`config.mk`:
```
export PLATFORM = ihp-sg13g2
export DESIGN_NAME = caravel_wb_bridge
export DESIGN_NICKNAME = d
export VERILOG_FILES = /design/src/rtl/caravel_wb_bridge_pkg.sv /design/src/rtl/caravel_wb_bridge_ctr.sv /design/src/rtl/caravel_wb_bridge.sv
export SDC_FILE = /design/constraint.sdc
export NUM_CORES = 1
export LEC_CHECK = 0
export BUFFER_PORTS_ARGS = -buffer_cell sg13g2_buf_2
export CAP_MARGIN = 20
export CORE_ASPECT_RATIO = 1.4
export CORE_MARGIN = 18
export CORE_UTILIZATION = 50
export CTS_CLUSTER_DIAMETER = 40
export CTS_CLUSTER_SIZE = 6
export DETAILED_ROUTE_END_ITERATION = 8
export HOLD_SLACK_MARGIN = 0.15
export PLACE_DENSITY_LB_ADDON = 0.3
export SETUP_SLACK_MARGIN = 0.02
export SYNTH_ARGS = -nofsm -noshare
export SYNTH_HDL_FRONTEND = slang
export SYNTH_SLANG_ARGS = --single-unit
```
`constraint.sdc`:
```
create_clock -name clk_i -period 1.7 [get_ports clk_i]
set_input_delay 0.34 -clock clk_i [delete_from_list [all_inputs] [get_ports clk_i]]
set_output_delay 0.34 -clock clk_i [all_outputs]
set_load 0.03 [all_outputs]
```
`src/rtl/caravel_wb_bridge_pkg.sv`:
```
`default_nettype none
// ============================================================================
//  Module   : caravel_wb_bridge_pkg
//  Brief    : Shared soc types and constants for the Caravel Wishbone bridge.
//  Revision : 1.0  initial release
// ============================================================================
package caravel_wb_bridge_pkg;

    typedef enum logic [1:0] {
        ST_IDLE = 2'd0,
        ST_REQ  = 2'd1,
        ST_WAIT = 2'd2,
        ST_ACK  = 2'd3
    } wb_state_t;

    localparam logic [31:0] ERR_DATA = 32'hDEAD_BEEF;

endpackage
`default_nettype wire

```
`src/rtl/caravel_wb_bridge_ctr.sv`:
```
`default_nettype none
// ============================================================================
//  Module   : wb_timeout_ctr
//  Brief    : Saturating cycle counter flagging when a request has run too long.
//  Revision : 1.0  initial release
// ============================================================================
module wb_timeout_ctr #(
    parameter int TIMEOUT_CYCLES = 255
) (
    input  logic clk_i,
    input  logic rst_i,
    input  logic clear,
    input  logic enable,
    output logic expired
);

    localparam int c_width = (TIMEOUT_CYCLES < 1) ? 1 : $clog2(TIMEOUT_CYCLES + 1);
    localparam logic [c_width-1:0] c_last = c_width'(TIMEOUT_CYCLES - 1);
    localparam logic [c_width-1:0] c_max  = c_width'(TIMEOUT_CYCLES);

    logic [c_width-1:0] r_count;

    always_ff @(posedge clk_i) begin
        if (rst_i || clear) begin
            r_count <= '0;
        end else if (enable && (r_count != c_max)) begin
            r_count <= r_count + c_width'(1);
        end
    end

    // Fires in the cycle whose closing edge brings the count to TIMEOUT_CYCLES.
    assign expired = enable && (r_count >= c_last);

endmodule
`default_nettype wire

```
`src/rtl/caravel_wb_bridge.sv`:
```
`default_nettype none
// ============================================================================
//  Module   : caravel_wb_bridge
//  Brief    : Wishbone classic slave decoding one window onto a valid/ready
//             request port with a response timeout.
//  Revision : 1.0  initial release
// ============================================================================
module caravel_wb_bridge
    import caravel_wb_bridge_pkg::*;
#(
    parameter logic [31:0] BASE_ADDR      = 32'h3000_0000,
    parameter int          WINDOW_BITS    = 20,
    parameter int          TIMEOUT_CYCLES = 255
) (
    input  logic                   clk_i,
    input  logic                   rst_i,
    input  logic                   wbs_cyc_i,
    input  logic                   wbs_stb_i,
    input  logic                   wbs_we_i,
    input  logic [3:0]             wbs_sel_i,
    input  logic [31:0]            wbs_adr_i,
    input  logic [31:0]            wbs_dat_i,
    output logic                   wbs_ack_o,
    output logic [31:0]            wbs_dat_o,
    output logic                   req_valid_o,
    input  logic                   req_ready_i,
    output logic                   req_we_o,
    output logic [WINDOW_BITS-1:0] req_addr_o,
    output logic [31:0]            req_wdata_o,
    output logic [3:0]             req_be_o,
    input  logic                   rsp_valid_i,
    input  logic [31:0]            rsp_rdata_i,
    output logic                   timeout_o
);

    wb_state_t   r_state;
    wb_state_t   w_state_nxt;
    logic        w_stb;
    logic        w_hit;
    logic        w_expired;
    logic        w_clear;
    logic        w_load;
    logic        w_valid_nxt;
    logic        w_ack_nxt;
    logic [31:0] w_dat_nxt;
    logic        w_timeout_nxt;

    assign w_stb = wbs_cyc_i & wbs_stb_i;
    assign w_hit = (wbs_adr_i >> WINDOW_BITS) == (BASE_ADDR >> WINDOW_BITS);

    wb_timeout_ctr #(
        .TIMEOUT_CYCLES(TIMEOUT_CYCLES)
    ) u_timeout_ctr (
        .clk_i  (clk_i),
        .rst_i  (rst_i),
        .clear  (w_clear),
        .enable ((r_state == ST_REQ) || (r_state == ST_WAIT)),
        .expired(w_expired)
    );

    always_ff @(posedge clk_i) begin
        if (rst_i) begin
            r_state <= ST_IDLE;
        end else begin
            r_state <= w_state_nxt;
        end
    end

    // Ack and data are decided on entry to ACK so they appear as registered
    // outputs during the single ACK cycle.
    always_comb begin
        w_state_nxt   = r_state;
        w_clear       = 1'b0;
        w_load        = 1'b0;
        w_valid_nxt   = 1'b0;
        w_ack_nxt     = 1'b0;
        w_dat_nxt     = '0;
        w_timeout_nxt = 1'b0;
        case (r_state)
            ST_IDLE: begin
                if (w_stb && w_hit) begin
                    w_state_nxt = ST_REQ;
                    w_clear     = 1'b1;
                    w_load      = 1'b1;
                    w_valid_nxt = 1'b1;
                end else if (w_stb) begin
                    w_state_nxt = ST_ACK;
                    w_ack_nxt   = 1'b1;
                    w_dat_nxt   = ERR_DATA;
                end
            end
            ST_REQ: begin
                if (req_ready_i) begin
                    w_state_nxt = ST_WAIT;
                end else if (w_expired) begin
                    w_state_nxt   = ST_ACK;
                    w_timeout_nxt = 1'b1;
                    w_ack_nxt     = w_stb;
                    w_dat_nxt     = w_stb ? ERR_DATA : 32'h0;
                end else begin
                    w_valid_nxt = 1'b1;
                end
            end
            ST_WAIT: begin
                if (rsp_valid_i) begin
                    w_state_nxt = ST_ACK;
                    w_ack_nxt   = w_stb;
                    w_dat_nxt   = (w_stb && !req_we_o) ? rsp_rdata_i : 32'h0;
                end else if (w_expired) begin
                    w_state_nxt   = ST_ACK;
                    w_timeout_nxt = 1'b1;
                    w_ack_nxt     = w_stb;
                    w_dat_nxt     = w_stb ? ERR_DATA : 32'h0;
                end
            end
            default: begin
                w_state_nxt = ST_IDLE;
            end
        endcase
    end

    always_ff @(posedge clk_i) begin
        if (rst_i) begin
            wbs_ack_o   <= 1'b0;
            wbs_dat_o   <= '0;
            req_valid_o <= 1'b0;
            timeout_o   <= 1'b0;
            req_we_o    <= 1'b0;
            req_addr_o  <= '0;
            req_wdata_o <= '0;
            req_be_o    <= '0;
        end else begin
            wbs_ack_o   <= w_ack_nxt;
            wbs_dat_o   <= w_dat_nxt;
            req_valid_o <= w_valid_nxt;
            timeout_o   <= w_timeout_nxt;
            if (w_load) begin
                req_we_o    <= wbs_we_i;
                req_addr_o  <= wbs_adr_i[WINDOW_BITS-1:0];
                req_wdata_o <= wbs_we_i ? wbs_dat_i : 32'h0;
                req_be_o    <= wbs_sel_i;
            end
        end
    end

endmodule
`default_nettype wire

```
==> run metrics, run 1 <==
fin crit share 93.7%; diodes inserted 0; post-synth top area share 60.4%; max-fanout violation count 1; tap cells 0; Critical Path RT 1860 ps; worst hold path startpoint rsp_rdata_i[29]; fin. max-slew vios 0; total number of vias 4059; worst setup path start u_timeout_ctr.r_count[2]; total gr overflow 0; DP HPWL 15.5 mm; vias in the first global route 4024; Initial Utilization 50.6%; Hold EP wbs_dat_o[29]; post-synth top area cell dfrbpq_1; sequential share of the synthesized area 60.4%; CTS tree done; Crit Path Category reg -> reg; initial antenna violation count 0; Core Util, Final 70.7%; FMAX 0.628 GHz; worst r2r dst wbs_dat_o[28]; Netlist cell types 33; gr usage total 9.43%; Worst-Margin Slew 319 ps; vias per cell 5.18; Worst setup SP type flip-flop; fill count 782; DR WL Metal3 8.08 mm; Post-Syn Area per Cell 18.7 sq um; Tightest Hold Check Type in -> reg; Die H 188 um; worst setup margin 108 ps; core footprint 16300 sq um; layout cell share with drive strength beyond 1 30.6%; Post-Syn Instances 442; maxcap violations 0; Metal2 wire length 10.5 mm; Yosys reg bits 102; H-tree level count 4; Root Buffer buf_8; Placer Congestion 0.602; violated checks max-fanout violations; global-route wire length before repair 28.4 mm; Horiz. Die Dim 145 um; RSZ-0062 raised after global routing no; total power 0.00575 W; Wirelength per Cell 24.2 um; Ports 199; DP Area 10700 sq um; crit path time final 1590 ps; Synth area leaders dfrbpq_1, a21oi_1, nand2_1; DP Worst Slack 73.5 ps; worst r2r src u_timeout_ctr.r_count[2]; Die ar. 27200 sq um; port bufs 198; CP endpoint kind flip-flop; Skew-Pair Late Insertion Delay 300 ps; hold path depth 2; Fin Setup TNS 0 ps; # resized after CTS 0; worst reg-to-reg path cell count 8; Max clock buf depth 2; Leak Pwr 371 nW; clock sink total 102; pin count of the biggest net entering global routing 17; status complete, but fails checks; DRT iter0 DRCs 283; drt drc 0; Area Overhead vs Synth 39.7%; Slew headroom 87.3%; Synth warnings 1; CTS buffer count 17; crit path DAT 1760 ps; final setup vio count 0; Fin Clk Skew 9.29 ps; FP Rows 40; cell area power density 497 nW/um^2; Synth Cell Area 8270 sq um; WL final 19.0 mm; Routed Antenna Nets 0; Metal4 wire len 411 um; Hold Vio Cnt, Final 0; Worst VDD drop 6.37 mV; Worst-path clk slew 30 ps; internal reg-to-reg setup slack 110 ps; post-route cell area 11600 sq um; final net count 883; Hold-fix buffers, CTS 0; CP max FO 8; drt first pass iters 4
worst max-delay path, stage by stage (launching register included):
cell      delay, ps
dfrbpq_1        220
and4_2          240
nand4_1         120
buf_1           180
nor4_1          220
a22oi_1         160
buf_8           120
buf_1           130
o21ai_1          70
power breakdown:
| group | switching [W] | internal (W) | total (W) |
|---|---|---|---|
| Clock | 0.000699 | 0.00143 | 0.00212 |
| Combinational | 0.000173 | 0.000118 | 0.000291 |
| Sequential | 0.0000166 | 0.00331 | 0.00333 |
| Total | 0.000888 | 0.00486 | 0.00575 |
sequential cells by signal (all words and copies together), names as in the netlist:
name / cells
timeout_o: 1
req_wdata_o: 32
req_valid_o: 1
req_addr_o: 20
wbs_dat_o: 32
wbs_ack_o: 1
u_timeout_ctr.r_count: 8
req_we_o: 1
req_be_o: 4
r_state: 2
per-stage QoR:
step                hold WS (ps)  cells
global placement             282    754
CTS                          168    781
floorplan                    299    543
detailed placement           286    754
global route                 161    784
finish                       186    784
kinds of logic (layout without fill, tap and decap cells):
family | count (synthesis) | in the layout | share of synthesized area, %
simple gates | 174 | 174 | 17.8
compound gates | 118 | 118 | 14.0
flops | 102 | 102 | 60.4
buf+inv | 43 | 284 | 6.96
xor+xnor | 2 | 2 | 0.351
mux | 2 | 2 | 0.439
other cells | 1 | 102 | 0.0878
synthesized netlist by cell type (all sizes together):
library cell and count:
a221oi 3, and4 2, or4 1, buf 38
nand4 7, dfrbpq 102, nor2b 3, xor2 2
nand3b 1, a21oi 85, o21ai 27, nand2 86
inv 5, nand2b 7, nand3 37, nor4 4
nor2 10, a22oi 1, nor3 5, tiehi 1
or2 2, mux2 2, a21o 2, and2 9
worst max path at each step:
stage	end	slack [ps]	cells after the start
after floorplan	req_wdata_o[23]	320	8
after global placement	req_addr_o[5]	140	8
after detailed placement	wbs_dat_o[28]	70	8
after CTS	wbs_dat_o[28]	130	8
after global routing	wbs_dat_o[28]	20	8
final	wbs_dat_o[28]	110	8
metal layers:
metal	vias up	part of all wire [%]	GRT usage, %
Metal2	1795	55	25.3
Metal1	2166	-	-
Metal4	0	2.2	0.0168
Metal5	-	0	0
Metal3	98	43	13.8
cell type report:
class | count | area [sq um] | area share [%]
flip-flops and latches | 102 | 5000 | 43.3
multi-input cells | 296 | 2690 | 23.3
repair buffers | 252 | 2290 | 19.9
clock buffers | 17 | 749 | 6.49
tie cells | 102 | 740 | 6.41
clock inverters | 10 | 54.4 | 0.471
inverters | 5 | 27.2 | 0.236
cell usage in the layout (no fill, tap or decap), types with 2 or more instances in the layout:
cell,Yosys,final
nor2_1,9,9
buf_2,6,202
nand2b_1,7,7
mux2_1,2,2
inv_1,5,15
a21oi_1,74,74
buf_8,10,7
xor2_1,2,2
or2_1,2,2
nand3_1,37,37
buf_16,2,16
nor4_1,3,3
and2_1,9,9
a21oi_2,11,11
nand4_1,7,7
nor3_1,4,4
dfrbpq_1,102,102
nor2b_1,3,3
tiehi,1,102
nand2_1,86,86
buf_1,17,44
a21o_1,2,2
o21ai_1,27,27
a221oi_1,3,3
what timing repair did:
action | CTS | global route
setup endpoints to repair | 0 | 1
endpoints found under the hold margin | 0 | 0
setup buffers | 0 | 3
No activity file was read; power rests on OpenSTA's default activity.
==> run 2: changes to the inputs <==
--- a/config.mk
+++ b/config.mk
@@ -9,7 +9,7 @@
 export CAP_MARGIN = 20
 export CORE_ASPECT_RATIO = 1.4
 export CORE_MARGIN = 18
-export CORE_UTILIZATION = 50
+export CORE_UTILIZATION = 40
 export CTS_CLUSTER_DIAMETER = 40
 export CTS_CLUSTER_SIZE = 6
 export DETAILED_ROUTE_END_ITERATION = 8
==> constraint.sdc (replaced) <==
create_clock -name clk_i -period 1.8 [get_ports clk_i]
set_input_delay 0.36 -clock clk_i [delete_from_list [all_inputs] [get_ports clk_i]]
set_output_delay 0.36 -clock clk_i [all_outputs]
set_load 0.03 [all_outputs]
==> run 2 against run 1 <==
  * The run still ends with max-fanout violations unresolved
  * Die area rose by 19%
  * Register-to-register slack better by 180 ps
  * Non-clock buffer count increased by 4
  * Clock skew is 6.5 ps higher
  * Total power is 5.6% lower
  * Final area is 0.17% lower
  * Utilization decreased by 13 points
  * Worst hold slack better by 19 ps
==> run metrics, run 2 (synthesized netlist as in run 1, its figures left out) <==
total number of vias 3950 (-2.7%); Wirelength per Cell 23.9 um (-1.4%); Initial Utilization 41.1% (-9.5 points); commonest non-fill, non-tap cell in the layout buf_2; DR WL Metal3 8.66 mm (+7.1%); Hold Vio Cnt, Final 0 (unchanged); clock sink total 102 (unchanged); CTS buffer count 17 (unchanged); layout cell share with drive strength beyond 1 29.8% (-0.79 points); Die H 206 um (+9.5%); core footprint 20100 sq um (+23%); max-fanout violation count 1 (unchanged); CP max FO 8 (unchanged); Worst setup SP type flip-flop; cell area power density 470 nW/um^2 (-5.4%); worst r2r dst wbs_dat_o[0]; Skew-Pair Late Insertion Delay 300 ps (about the same); Fin Clk Skew 15.8 ps (+6.46 ps); tap cells 0 (unchanged); Post-CTS Setup Repair Bufs 0 (unchanged); status complete, but fails checks; CP endpoint kind flip-flop; Horiz. Die Dim 158 um (+8.9%); final net count 887 (+0.45%); internal reg-to-reg setup slack 290 ps (+180 ps); Largest regs req_wdata_o: 32 flops, wbs_dat_o: 32 flops, req_addr_o: 20 flops; Leak Pwr 603 nW (+63%); Placer Congestion 0.599 (-0.48%); Worst VDD drop 10.3 mV (+61%); Hold EP wbs_dat_o[24]; Metal4 wire len 198 um (-52%); port bufs 198 (unchanged); DP HPWL 15.8 mm (+1.6%); FP Rows 44 (+10%); violated checks max-fanout violations; vias per cell 5.01 (-3.2%); Area Overhead vs Synth 39.5%; Tightest Hold Check Type in -> reg; CTS tree done; fin crit share 84.1% (-9.6 points); RSZ-0062 raised after global routing no; Metal2 wire length 9.99 mm (-5.0%); diodes inserted 0 (unchanged); Worst-Margin Slew 347 ps (+27.1 ps); global-route wire length before repair 28.7 mm (+0.96%); WL final 18.8 mm (-0.85%); Slew headroom 86.2% (-1.1 points); maxcap violations 0 (unchanged); Root Buffer buf_8; # resized after CTS 0 (unchanged); most frequent cells in the layout buf_2, dfrbpq_1, tiehi; Fin Setup TNS 0 ps (unchanged); FMAX 0.661 GHz (+5.2%); Routed Antenna Nets 0 (unchanged); H-tree level count 4 (unchanged); final setup vio count 0 (unchanged); DRT iter0 DRCs 164 (-42%); Worst-path clk slew 30 ps (about the same); total gr overflow 0 (unchanged); Max clock buf depth 2 (unchanged); DP Worst Slack 93.9 ps (+20.4 ps); fin. max-slew vios 0 (unchanged); Ports 199 (unchanged); pin count of the biggest net entering global routing 17 (unchanged); crit path DAT 1680 ps (-80 ps); drt first pass iters 4 (unchanged); hold path depth 2 (unchanged); worst setup margin 287 ps (+179 ps); drt drc 0 (unchanged); gr usage total 7.96% (-1.5 points); vias in the first global route 4166 (+3.5%); Critical Path RT 1960 ps (+100 ps); crit path time final 1510 ps (-78.8 ps); worst r2r src u_timeout_ctr.r_count[1]; initial antenna violation count 0 (unchanged); worst hold path startpoint rsp_rdata_i[24]; worst reg-to-reg path cell count 7 (-1); Die ar. 32500 sq um (+19%); Crit Path Category reg -> reg
-- run 2: changes by cell type in the layout (fill, tap and decap cells not counted), sizes merged --
cell | previous run | this run
dlygate4sd3 | 0 | 2
buf | 269 | 271
-- run 2: cell type report --
| type | instances | area [sq um] |
|---|---|---|
| Clock buffer | 17 | 749 |
| Fill cell | 1108 | 8590 |
| Sequential cell | 102 | 5000 |
| Multi-Input combinational cell | 296 | 2690 |
| Tie cell | 102 | 740 |
| Timing Repair Buffer | 256 | 2270 |
| Clock inverter | 10 | 54.4 |
| Inverter | 5 | 27.2 |
-- run 2: how the worst max path moves through the flow --
stage | from | endpoint | slack [ps] | cells past startpoint
finish | u_timeout_ctr.r_count[1] | wbs_dat_o[0] | 290 | 7
detailed placement | wbs_adr_i[30] | req_wdata_o[25] | 90 | 8
global placement | wbs_adr_i[30] | req_addr_o[15] | 150 | 8
CTS | u_timeout_ctr.r_count[1] | wbs_dat_o[0] | 300 | 7
floorplan | wbs_adr_i[30] | req_wdata_o[23] | 400 | 8
global route | u_timeout_ctr.r_count[1] | wbs_dat_o[0] | 160 | 7
-- run 2: worst max-delay path, cell delays in order, from the launching register on --
cell and delay, ps:
dfrbpq_1 220, and4_2 230, nand4_1 120, buf_1 170, nor3_2 330, buf_1 180, a21oi_1 50, o21ai_1 90
-- run 2: layer usage --
layer,track usage [%],part of all wire [%]
Metal2,20.0,53
Metal3,12.6,46
Metal4,0,1.1
Metal5,0,0
-- run 2: repair_timing --
item	CTS	global route
endpoints found under the hold margin	0	2
hold buffers	0	2
endpoints found under the setup margin	0	0
-- run 2: where the power goes --
part	total, W	internal (W)	switching, W
sequential	0.00314	0.00313	0.0000145
combinational	0.000273	0.000112	0.000160
clock	0.00201	0.00135	0.000661
total	0.00542	0.00459	0.000836
-- run 2: per-stage QoR --
| step | cells | util (%) | hold slack, ps | instance area [sq um] | power (W) |
|---|---|---|---|---|---|
| floorplan | 543 | - | 299 | 9000 | 0.00331 |
| global placement | 759 | 53.2 | 282 | 10700 | 0.00343 |
| detailed placement | 759 | 53.2 | 288 | 10700 | 0.00344 |
| CTS | 786 | 57.2 | 181 | 11500 | 0.00546 |
| global route | 788 | 57.3 | 153 | 11500 | 0.00559 |
| finish | 788 | 57.3 | 205 | 11500 | 0.00542 |
